`src/rtl/mdu_iter.sv`:
```
// Iterative HI/LO multiply/divide unit: shift-add multiply, restoring divide.
// Define MDU_FAST_MUL_EN for a single-cycle combinational multiply.
module mdu_iter #(
    parameter logic [31:0] DIV0_LO = 32'hFFFF_FFFF
) (
    input  logic        clk,
    input  logic        rst,
    input  logic        start,
    input  logic [2:0]  op,
    input  logic [31:0] a,
    input  logic [31:0] b,
    output logic [31:0] hi,
    output logic [31:0] lo,
    output logic        busy,
    output logic        done
);

    localparam logic [2:0] OP_MULT  = 3'b000;
    localparam logic [2:0] OP_MULTU = 3'b001;
    localparam logic [2:0] OP_DIV   = 3'b010;
    localparam logic [2:0] OP_DIVU  = 3'b011;
    localparam logic [2:0] OP_MTHI  = 3'b100;
    localparam logic [2:0] OP_MTLO  = 3'b101;

    typedef enum logic [1:0] {
        IDLE = 2'd0,
        MUL  = 2'd1,
        DIV  = 2'd2
    } state_t;

    state_t      state;
    state_t      state_next;
    logic [4:0]  count;
    logic [63:0] acc;
    logic [31:0] opnd;
    logic [31:0] a_orig;
    logic        neg_main;
    logic        neg_rem;
    logic        b_zero;

    logic        accept;
    logic        is_mul;
    logic        is_div;
    logic        is_signed;
    logic [31:0] abs_a;
    logic [31:0] abs_b;
    logic        last;

    logic [32:0] mul_sum;
    logic [63:0] mul_next;
    logic [63:0] mul_fin;
    logic [32:0] div_sh;
    logic [32:0] div_diff;
    logic [63:0] div_next;
    logic [31:0] quo;
    logic [31:0] rem;
    logic [31:0] div_lo;
    logic [31:0] div_hi;

`ifdef MDU_FAST_MUL_EN
    logic [63:0] ext_a;
    logic [63:0] ext_b;
    logic [63:0] fast_prod;
`endif

    assign busy      = (state != IDLE);
    assign accept    = start && (state == IDLE);
    assign is_mul    = (op == OP_MULT) || (op == OP_MULTU);
    assign is_div    = (op == OP_DIV) || (op == OP_DIVU);
    assign is_signed = (op == OP_MULT) || (op == OP_DIV);
    assign abs_a     = (is_signed && a[31]) ? (32'd0 - a) : a;
    assign abs_b     = (is_signed && b[31]) ? (32'd0 - b) : b;
    assign last      = (count == 5'd31);

`ifdef MDU_FAST_MUL_EN
    assign ext_a     = is_signed ? {{32{a[31]}}, a} : {32'd0, a};
    assign ext_b     = is_signed ? {{32{b[31]}}, b} : {32'd0, b};
    assign fast_prod = ext_a * ext_b;
`endif

    // Multiply: acc = {partial product, remaining multiplier bits}
    assign mul_sum  = {1'b0, acc[63:32]} + (acc[0] ? {1'b0, opnd} : 33'd0);
    assign mul_next = {mul_sum, acc[31:1]};
    assign mul_fin  = neg_main ? (64'd0 - mul_next) : mul_next;

    // Divide: acc = {partial remainder, dividend shifting into quotient}
    assign div_sh   = {acc[63:32], acc[31]};
    assign div_diff = div_sh - {1'b0, opnd};
    assign div_next = div_diff[32] ? {div_sh[31:0], acc[30:0], 1'b0}
                                   : {div_diff[31:0], acc[30:0], 1'b1};
    assign quo      = div_next[31:0];
    assign rem      = div_next[63:32];
    assign div_lo   = b_zero ? DIV0_LO
                    : (neg_main ? (32'd0 - quo) : quo);
    assign div_hi   = b_zero ? a_orig
                    : (neg_rem ? (32'd0 - rem) : rem);

    always_ff @(posedge clk) begin
        if (rst) begin
            state <= IDLE;
        end else begin
            state <= state_next;
        end
    end

    always_comb begin
        state_next = state;
        unique case (state)
            IDLE: begin
`ifndef MDU_FAST_MUL_EN
                if (accept && is_mul) begin
                    state_next = MUL;
                end
`endif
                if (accept && is_div) begin
                    state_next = DIV;
                end
            end
            MUL: begin
                if (last) begin
                    state_next = IDLE;
                end
            end
            DIV: begin
                if (last) begin
                    state_next = IDLE;
                end
            end
            default: state_next = IDLE;
        endcase
    end

    always_ff @(posedge clk) begin
        if (rst) begin
            hi       <= 32'd0;
            lo       <= 32'd0;
            done     <= 1'b0;
            count    <= 5'd0;
            acc      <= 64'd0;
            opnd     <= 32'd0;
            a_orig   <= 32'd0;
            neg_main <= 1'b0;
            neg_rem  <= 1'b0;
            b_zero   <= 1'b0;
        end else begin
            done <= 1'b0;
            case (state)
                IDLE: begin
                    if (accept) begin
                        count <= 5'd0;
                        case (op)
                            OP_MULT, OP_MULTU: begin
`ifdef MDU_FAST_MUL_EN
                                hi   <= fast_prod[63:32];
                                lo   <= fast_prod[31:0];
                                done <= 1'b1;
`else
                                acc      <= {32'd0, abs_b};
                                opnd     <= abs_a;
                                neg_main <= is_signed && (a[31] ^ b[31]);
`endif
                            end
                            OP_DIV, OP_DIVU: begin
                                acc      <= {32'd0, abs_a};
                                opnd     <= abs_b;
                                a_orig   <= a;
                                b_zero   <= (b == 32'd0);
                                neg_main <= is_signed && (a[31] ^ b[31]);
                                neg_rem  <= is_signed && a[31];
                            end
                            OP_MTHI: hi <= a;
                            OP_MTLO: lo <= a;
                            default: ;
                        endcase
                    end
                end
                MUL: begin
                    acc   <= mul_next;
                    count <= count + 5'd1;
                    if (last) begin
                        hi   <= mul_fin[63:32];
                        lo   <= mul_fin[31:0];
                        done <= 1'b1;
                    end
                end
                DIV: begin
                    acc   <= div_next;
                    count <= count + 5'd1;
                    if (last) begin
                        hi   <= div_hi;
                        lo   <= div_lo;
                        done <= 1'b1;
                    end
                end
                default: ;
            endcase
        end
    end

endmodule

```
`config.mk`:
```
export PLATFORM = asap7
export DESIGN_NAME = mdu_iter
export DESIGN_NICKNAME = d
export VERILOG_FILES = /design/src/rtl/mdu_iter.sv
export SDC_FILE = /design/constraint.sdc
export NUM_CORES = 1
export LEC_CHECK = 0
export BUFFER_PORTS_ARGS = -buffer_cell BUFx4_ASAP7_75t_R
export CELL_PAD_IN_SITES_DETAIL_PLACEMENT = 0
export CELL_PAD_IN_SITES_GLOBAL_PLACEMENT = 1
export CORE_MARGIN = 2
export CORE_UTILIZATION = 50
export CORNER = BC
export DETAILED_ROUTE_END_ITERATION = 12
export MAX_ROUTING_LAYER = M5
export PLACE_DENSITY = 0.87
export SKIP_LAST_GASP = 1
export SYNTH_ARGS = -nofsm -noshare
export SYNTH_HDL_FRONTEND = slang
export SYNTH_SLANG_ARGS = --single-unit
```
`constraint.sdc`:
```
# times in ps, capacitances in fF
create_clock -name clk -period 835 [get_ports clk]
set_clock_uncertainty 20 [all_clocks]
set_input_delay 125.25 -clock clk [delete_from_list [all_inputs] [get_ports clk]]
set_output_delay 125.25 -clock clk [all_outputs]
set_load 3 [all_outputs]
```
==> results of run 1 <==
final timing paths:
check	end	slack, ps	cells after the start
max	lo[10]	214	13
min	hi[3]	25	1
max reg2reg	lo[10]	214	13
min reg2reg	hi[3]	25	1
cell type report:
cell class              instances  share of cell area
repair buffers                150              0.0413
flip-flops and latches        203               0.162
well taps                     246              0.0196
inverters                     222              0.0267
clock inverters                 5             0.00136
multi-input cells            2320               0.734
clock buffers                  19              0.0146
cells by family after synthesis:
group | share of synthesized area
xor+xnor | 0.136
compound gates | 0.350
buf+inv | 0.0849
simple gates | 0.253
fa+ha+maj | 0.00994
flops | 0.165
through the flow:
step | power [mW] | hold WS, ps | setup WS (ps) | cell area [um2]
CTS | 1.75 | 25.4 | 226 | 365
global route | 1.80 | 26.0 | 203 | 365
global placement | 1.42 | 24.7 | 230 | 360
finish | 1.77 | 25.0 | 214 | 365
detailed placement | 1.42 | 24.9 | 227 | 360
floorplan | 1.30 | 19.0 | 196 | 358
Yosys cell counts (98+ instances only):
cell / count / area, um2
NAND2x1: 173 / 15.1
AND2x2: 172 / 15.0
XNOR2x2: 243 / 39.0
AO221x1: 112 / 16.3
AND3x1: 102 / 8.92
AO21x1: 203 / 17.8
BUFx2: 244 / 17.8
OA211x2: 208 / 24.3
INVx1: 219 / 9.58
OA21x2: 171 / 17.5
OR3x1: 126 / 11.0
DFFHQNx1: 203 / 59.2
NOR2x1: 98 / 8.57
report_power, final:
part | leakage [nW] | internal [mW] | switching, mW
Sequential | 33.2 | 0.402 | 0.0645
Combinational | 214 | 0.471 | 0.495
Clock | 5.72 | 0.185 | 0.155
Total | 253 | 1.06 | 0.714
layer usage:
| layer | vias to the layer above | part of all wire | track usage |
|---|---|---|---|
| M5 | 0 | 0.033 | 0.0255 |
| M1 | 10800 | - | - |
| M2 | 16700 | 0.34 | 0.323 |
| M3 | 3008 | 0.47 | 0.268 |
| M7 | - | 0 | - |
| M4 | 257 | 0.17 | 0.0486 |
| M6 | 0 | 0 | - |
placed cells by master (no fill, tap or decap), types with 28 or more instances in the layout:
master and instances:
XNOR2x2 243, AOI211x1 48, XOR2x2 58, NOR2x1 98, NAND2x1 173, OR3x1 126
AOI21x1 51, OA21x2 171, AO221x1 112, OAI21x1 62, BUFx4 135, DFFHQNx1 202
OR5x1 47, OA211x2 208, AND4x1 49, INVx1 218, OA31x2 28, OR4x1 70
OR2x2 91, AND3x1 102, AND2x2 172, AO21x1 203
worst register-to-register path, stage by stage (launching register included):
cell and delay [ps]:
DFFHQNx1 75, INVx1 44, AO22x1 29, AO32x1 38
OAI21x1 24, AOI21x1 48, OR4x1 58, AND2x2 53
AO21x1 82, OA211x2 82, XNOR2x2 20, AO21x1 14
AO221x1 21, INVx1 7
registers in the layout, indices dropped and copies added, names as in the netlist:
register  cells
acc          64
a_orig       32
hi           32
lo           32
opnd         32
count         5
state         2
b_zero        1
done          1
neg_main      1
neg_rem       1
==> reports/metrics.cfg, run 1 <==
[synth]
ys_types = 48
syn-cell-area_um2 = 358
synth-seq-cells = 203
synthFlopType = DFFHQNx1
synth-warning-count = 1
synthCells = 3018
async_flop_share = 0
synthesis.nets = 3090
avgSynthCellArea_um2 = 0.119
seq_area_frac_synth = 0.165

[final_layout]
drive_above_1_share = 0.427
fin_nets = 2983
antennaDiodeCount = 0
multi_input_comb_area_um2 = 268
area_delta_synth_final_pct = 2.11
postLayoutCoreUtil = 0.518
fill_cells = 3636
seqCellArea_um2 = 59.2
fin_cells = 3165

[sta]
tns_ps = 0
setup_viol = 0
max_freq_mhz = 1610
min_period_over_period = 0.744
drv_slew = 0
hold_viol = 0
tightest_slew_ps = 261
fin_crit_ps = 621
rsz0062_at_grt = false
maxSlewHeadroom = 0.185

[detailed_routing]
wl_per_cell_um = 3.59
vias = 30700
wl_m2_um = 3820
dr.pass1.iters = 5
avgViaCountPerCell = 9.71
route.m4.wl_um = 1880
ant_nets = 0
drt-total-wl_um = 11400
drc_errors = 0
wl_m3_um = 5290
first_iter_violations = 1163

[setup_path]
critPathCaptureType = flip-flop
slowest_delay_ps = 78
crit_buf_inv = 2
cp.required_ps = 872
crit_family = compound AO/OA/AOI/OAI gates
critPathMaxFanout = 30
critPathKind = flip-flop to flip-flop
crit_slowest_cell = AO21x1
crit_chain = INVx1 > AO22x1 > AO32x1 > OAI21x1 > AOI21x1 > OR4x1 > AND2x2 > AO21x1 > OA211x2 > XNOR2x2 > AO21x1 > AO221x1 > INVx1
start_kind = flip-flop
cp-startpoint = acc[38]
r2r-start = acc[38]
critPathArrivalTime_ps = 659

[clock_network]
clockBufferDepth = 3
ctsResizeCount = 0
ctsHoldBuffers = 0
clock_latency_ps = 69
clkSlewWorstSetupHoldPaths_ps = 14
tritoncts = done
cts_htree_levels = 1
numCtsBuffers = 14
clkSinkCount = 203
cts-root-buf = BUFx8
cts_setup_buffers = 0

[placement]
port-buffer-count = 135
routabilityCongestion = 0.744
dpl.hpwl_um = 8580
placed_cells = 3141

[min_path]
min-delay-start = hi[3]
min_path_type = flip-flop to flip-flop

[global_route]
grt.total_usage = 0.178
grt_max_degree = 81
grt_pass1_wl_um = 16100
grt.overflow.total = 0
grt_pass1_vias = 25400

[floorplan]
dieArea_um2 = 946
pin_count = 136
die_w_um = 30.8
core_um2 = 706
rows = 98
initial_utilization = 0.507
die_h_um = 30.8

[pwr]
p_leak_nw = 253
power_density_mw_per_mm2 = 4850
peakVddDrop_uv = 2840

[outcome]
status = completed

[job]
cap_violations = 0

Power figures use the tool's default switching activity.
==> run 2, diff against run 1 <==
--- a/config.mk
+++ b/config.mk
@@ -9,11 +9,11 @@
 export CELL_PAD_IN_SITES_DETAIL_PLACEMENT = 0
 export CELL_PAD_IN_SITES_GLOBAL_PLACEMENT = 1
 export CORE_MARGIN = 2
-export CORE_UTILIZATION = 50
+export CORE_UTILIZATION = 45
 export CORNER = BC
 export DETAILED_ROUTE_END_ITERATION = 12
 export MAX_ROUTING_LAYER = M5
-export PLACE_DENSITY = 0.87
+export PLACE_DENSITY = 0.83
 export SKIP_LAST_GASP = 1
 export SYNTH_ARGS = -nofsm -noshare
 export SYNTH_HDL_FRONTEND = slang
==> constraint.sdc (replaced) <==
# times in ps, capacitances in fF
create_clock -name clk -period 560 [get_ports clk]
set_clock_uncertainty 20 [all_clocks]
set_input_delay 84 -clock clk [delete_from_list [all_inputs] [get_ports clk]]
set_output_delay 84 -clock clk [all_outputs]
set_load 3 [all_outputs]
==> reports/metrics.cfg, run 2 (synthesis gave the netlist of run 1 again) <==
[min_path]
min_path_type = flip-flop to flip-flop
hold_depth = 1  ; unchanged

[floorplan]
rows = 103  ; +5.1%
die_h_um = 32.2  ; +4.7%
pin_count = 136  ; unchanged
dieArea_mm2 = 0.00104  ; +9.6%
die_w_um = 32.2  ; +4.7%
core_um2 = 782  ; +11%
initial_utilization = 0.457  ; -0.0496

[sta]
hold_viol = 0  ; unchanged
rsz0062_at_grt = false
drv_slew = 0  ; unchanged
min_period_over_period = 0.959  ; +0.214
maxSlewHeadroom = 0.216  ; +0.0308
fin_crit_ps = 537  ; -84.6 ps
max_freq_mhz = 1860  ; +16%
tns_ps = 0  ; unchanged
tightest_slew_ps = 251  ; -9.85 ps
setup_viol = 0  ; unchanged

[detailed_routing]
drt-total-wl_um = 11600  ; +2.4%
wl_per_cell_um = 3.58  ; -0.24%
wl_m3_um = 5440  ; +3.0%
wl_m2_um = 3910  ; +2.3%
first_iter_violations = 1074  ; -7.7%
ant_nets = 0  ; unchanged
dr.pass1.iters = 4  ; -1
avgViaCountPerCell = 9.64  ; -0.70%
drc_errors = 0  ; unchanged
route.m4.wl_um = 1910  ; +1.3%
vias = 31300  ; +2.0%

[setup_path]
critPathMaxFanout = 15  ; -50%
reg2reg_slack_ps = 23  ; -190 ps
critPathCaptureType = flip-flop
cp.required_ps = 595  ; -278 ps
critPathKind = flip-flop to flip-flop
r2r_cells = 16  ; +3
start_kind = flip-flop
critPathArrivalTime_ps = 572  ; -87 ps

[placement]
dpl.hpwl_um = 8930  ; +4.2%
port-buffer-count = 135  ; unchanged
place_area_um2 = 367  ; +1.9%
routabilityCongestion = 0.735  ; -1.2%

[final_layout]
drive_above_1_share = 0.441  ; +0.0140
fin_nets = 3057  ; +2.5%
largest_reg_flops = 64  ; unchanged
final_common_cell = XNOR2x2
mostFrequentLayoutCells = XNOR2x2, INVx1, OA211x2
antennaDiodeCount = 0  ; unchanged
final_cell_area_um2 = 372  ; +1.8%
area_delta_synth_final_pct = 3.92
largest-register = acc

[global_route]
grt_max_degree = 75  ; -7.4%
grt.total_usage = 0.166  ; -0.0118
grt_pass1_vias = 26500  ; +4.3%
grt.overflow.total = 0  ; unchanged
grt_pass1_wl_um = 16600  ; +3.0%

[clock_network]
cts_htree_levels = 1  ; unchanged
clock_latency_ps = 67  ; -2 ps
cts_setup_buffers = 0  ; unchanged
clockBufferDepth = 3  ; unchanged
numCtsBuffers = 14  ; unchanged
ctsResizeCount = 0  ; unchanged
tritoncts = done
cts-root-buf = BUFx8
clkSinkCount = 203  ; unchanged
ctsHoldBuffers = 0  ; unchanged
clkSlewWorstSetupHoldPaths_ps = 13  ; about the same

[job]
cap_violations = 0  ; unchanged

[pwr]
swShare = 0.402  ; -0.00116
p_comb_frac = 0.568  ; +0.023
p_sw_mw = 1.06  ; +48%
power_density_mw_per_mm2 = 7080  ; +46%
pwr-share-seq = 0.251  ; -0.012
peakVddDrop_uv = 3260  ; +15%
p_leak_nw = 261  ; +3.1%
power.share.clock = 0.180  ; -0.012
internal-power_mw = 1.57  ; +49%

[outcome]
status = completed

==> run 2: cell types whose count changed in the layout (fill, tap and decap cells not counted) <==
| cell | delta |
|---|---|
| BUFx4f | +5 |
| BUFx3 | +71 |
| INVx5 | -3 |
| BUFx6f | +3 |
| BUFx12 | -1 |
| BUFx24 | -1 |
| INVx6 | -1 |
==> run 2: final timing paths <==
check / endpoint / start
worst max register to register: hi[31] / opnd[0]
worst min-delay path: hi[3] / hi[3]
worst min register to register: hi[3] / hi[3]
worst max-delay path: hi[31] / opnd[0]
==> run 2: cell type report <==
cell class | instances | area (um2)
fillers | 3976 | 411
multi-input cells | 2320 | 268
flip-flops and latches | 203 | 59.2
repair buffers | 224 | 21.7
inverters | 222 | 9.77
well taps | 258 | 7.52
clock buffers | 22 | 5.26
clock inverters | 1 | 0.0729
==> run 2: through the flow <==
stage / hold slack (ps) / setup WS (ps) / utilization / total power, mW / cells
after floorplan: 19.0 / 0.365 / - / 1.94 / 3018
after global placement: 20.9 / 36.9 / 0.468 / 2.13 / 3227
after CTS: 21.4 / 33.2 / 0.475 / 2.60 / 3250
after global routing: 23.8 / 16.4 / 0.475 / 2.68 / 3250
after detailed placement: 20.8 / 34.2 / 0.468 / 2.14 / 3227
final: 21.7 / 23.1 / 0.475 / 2.63 / 3250
==> run 2: power by group through the flow <==
stage	Sequential, mW	Combinational, mW	Clock [mW]
CTS	0.661	1.47	0.471
global placement	0.677	1.45	0
finish	0.662	1.50	0.475
detailed placement	0.678	1.46	0
floorplan	0.638	1.31	0
global route	0.663	1.53	0.486
==> run 2: critical path, stage by stage, from the launching register on <==
cell,delay (ps)
DFFHQNx1,54
INVx1,20
AND2x2,21
FAx1,19
MAJx2,27
OA211x2,33
OAI21x1,23
AO21x1,24
BUFx3,28
AND3x2,32
AOI221x1,27
OR4x1,41
OR4x1,43
OR5x1,42
OA21x2,21
XOR2x2,24
OA31x2,19
==> run 2: per-layer routing <==
metal  vias up  track usage  part of all wire
M7           -            -                 0
M6           0            -                 0
M5           0       0.0249             0.033
M4         265       0.0495              0.16
M3        3033        0.252              0.47
M2       17100        0.293              0.34
M1       10900            -                 -
==> run 3, diff against run 2 <==
--- a/config.mk
+++ b/config.mk
@@ -8,13 +8,14 @@
 export BUFFER_PORTS_ARGS = -buffer_cell BUFx4_ASAP7_75t_R
 export CELL_PAD_IN_SITES_DETAIL_PLACEMENT = 0
 export CELL_PAD_IN_SITES_GLOBAL_PLACEMENT = 1
-export CORE_MARGIN = 2
+export CORE_MARGIN = 1.5
 export CORE_UTILIZATION = 45
 export CORNER = BC
 export DETAILED_ROUTE_END_ITERATION = 12
 export MAX_ROUTING_LAYER = M5
 export PLACE_DENSITY = 0.83
 export SKIP_LAST_GASP = 1
+export SLEW_MARGIN = 10
 export SYNTH_ARGS = -nofsm -noshare
 export SYNTH_HDL_FRONTEND = slang
 export SYNTH_SLANG_ARGS = --single-unit
==> reports/metrics.cfg, run 3 (synthesis gave the netlist of run 1 again) <==
[outcome]
status = completed

[clock_network]
tritoncts = done
cts_setup_buffers = 0  ; unchanged
ctsHoldBuffers = 0  ; unchanged
cts_htree_levels = 1  ; unchanged
clock_latency_ps = 68  ; about the same
clkSinkCount = 203  ; unchanged
ctsResizeCount = 0  ; unchanged
cts-root-buf = BUFx8
numCtsBuffers = 14  ; unchanged
clkSlewWorstSetupHoldPaths_ps = 14  ; about the same
clockBufferDepth = 3  ; unchanged

[pwr]
power.share.clock = 0.178  ; -0.002
p_leak_nw = 262  ; +0.53%
internal-power_mw = 1.58  ; +0.12%
power.total_mw = 2.63  ; +0.12%
power_density_mw_per_mm2 = 7060  ; -0.22%
swShare = 0.402  ; about the same
p_comb_frac = 0.574  ; +0.006
peakVddDrop_uv = 2910  ; -11%
p_sw_mw = 1.06  ; +0.11%
pwr-share-seq = 0.249  ; -0.002

[final_layout]
largest_reg_flops = 64  ; unchanged
final_cell_area_um2 = 373  ; +0.34%
mostFrequentLayoutCells = XNOR2x2, INVx1, OA211x2
final_common_cell = XNOR2x2
largest-register = acc
postLayoutCoreUtil = 0.477  ; +0.00160
antennaDiodeCount = 0  ; unchanged
fin_nets = 3070  ; +0.43%
area_delta_synth_final_pct = 4.27
drive_above_1_share = 0.443  ; +0.00261
fill_cells = 3993  ; +0.43%

[detailed_routing]
ant_nets = 0  ; unchanged
avgViaCountPerCell = 9.52  ; -1.3%
vias = 31100  ; -0.85%
dr.pass1.iters = 5  ; +1
drc_errors = 0  ; unchanged
wl_per_cell_um = 3.56  ; -0.64%
drt-total-wl_um = 11600  ; -0.21%
first_iter_violations = 882  ; -18%

[sta]
min_period_over_period = 0.961  ; +0.00266
maxSlewHeadroom = 0.184  ; -0.0318
fin_crit_ps = 538  ; +1.49 ps
max_freq_mhz = 1860  ; -0.28%
tightest_slew_ps = 261  ; +10.2 ps
setup_viol = 0  ; unchanged
tns_ps = 0  ; unchanged
rsz0062_at_grt = false
layout_setup_ws_ps = 21.6  ; -1.49 ps
hold_viol = 0  ; unchanged
drv_slew = 0  ; unchanged

[floorplan]
dieArea_um2 = 973  ; -6.1%
rows = 103  ; unchanged
pin_count = 136  ; unchanged
core_um2 = 782  ; unchanged
die_h_um = 31.2  ; -3.1%
die_w_um = 31.2  ; -3.1%
initial_utilization = 0.457  ; unchanged

[placement]
detailedPlace.worstSlack_ps = 34.2  ; +0.0272 ps
dpl.hpwl_um = 8940  ; about the same
routabilityCongestion = 0.759  ; +3.2%
place_area_um2 = 368  ; +0.36%
port-buffer-count = 135  ; unchanged

[global_route]
grt_max_degree = 75  ; unchanged
grt_pass1_vias = 26500  ; -0.023%
grt.overflow.total = 0  ; unchanged
grt.total_usage = 0.178  ; +0.0119
grt_pass1_wl_um = 16500  ; -0.46%

[min_path]
min_path_type = input port to flip-flop

[setup_path]
critPathMaxFanout = 52  ; +37
crit_slowest_cell = DFFHQNx3
cp.required_ps = 593  ; -2 ps
crit_chain = BUFx6f > BUFx6f > OR5x1 > AND3x1 > OR5x1 > OA33x2 > AND2x2 > XNOR2x2 > OA31x2 > OR4x1 > OR3x1 > XNOR2x1 > OA211x2 > AOI211x1
critPathCaptureType = flip-flop
start_kind = flip-flop
crit_buf_inv = 2  ; unchanged
critPathArrivalTime_ps = 571  ; about the same
slowest_delay_ps = 53  ; about the same
critPathKind = flip-flop to flip-flop
crit_family = simple AND/OR/NAND/NOR gates

[job]
cap_violations = 0  ; unchanged

[run 3: area by class of cell]
cell class | count | area [um2] | area share
clock inverter | 2 | 0.146 | 0.000391
sequential | 203 | 59.2 | 0.159
inverter | 222 | 9.77 | 0.0262
clock buffer | 22 | 5.13 | 0.0138
timing repair buffer | 237 | 23.1 | 0.0618
multi-input combinational | 2320 | 268 | 0.719
tap | 258 | 7.52 | 0.0202
[run 3: power by group through the flow]
stage | clock network, mW | registers [mW] | logic (mW)
after floorplan | 0 | 0.638 | 1.31
after global placement | 0 | 0.671 | 1.47
after detailed placement | 0 | 0.672 | 1.48
after CTS | 0.468 | 0.655 | 1.48
after global routing | 0.482 | 0.657 | 1.54
final | 0.468 | 0.655 | 1.51
[run 3: worst register-to-register path: cells and delay by family (launching register included)]
kind,cells,stage delay (ps)
flip-flops,1,53
buffers and inverters,2,112
AO/OA/AOI/OAI,4,98
AND/OR/NAND/NOR,6,199
XOR/XNOR,2,44
[run 3: stage by stage]
stage / hold slack [ps] / cells
6_report: 22.2 / 3264
2_1_floorplan: 19.0 / 3018
5_1_grt: 21.8 / 3264
3_3_place_gp: 26.5 / 3240
4_1_cts: 21.7 / 3264
3_5_place_dp: 26.5 / 3240
[run 3: path summary, 6_finish.rpt]
check,endpoint,from,depth (start not counted),slack (ps)
setup / recovery,hi[29],acc[0],14,22
hold / removal,opnd[4],rst,2,22
setup reg to reg,hi[29],acc[0],14,22
hold reg to reg,opnd[14],opnd[14],1,27
[run 3: routing by layer]
metal  share of wire  wire length [um]  vias up  global-route usage
M2              0.34              3920    17000               0.309
M3              0.46              5390     2782               0.268
M6                 0                 0        0                   -
M5             0.039               449        0              0.0322
M1                 -                 -    11000                   -
M4              0.16              1850      277              0.0572
M7                 0                 0        -                   -
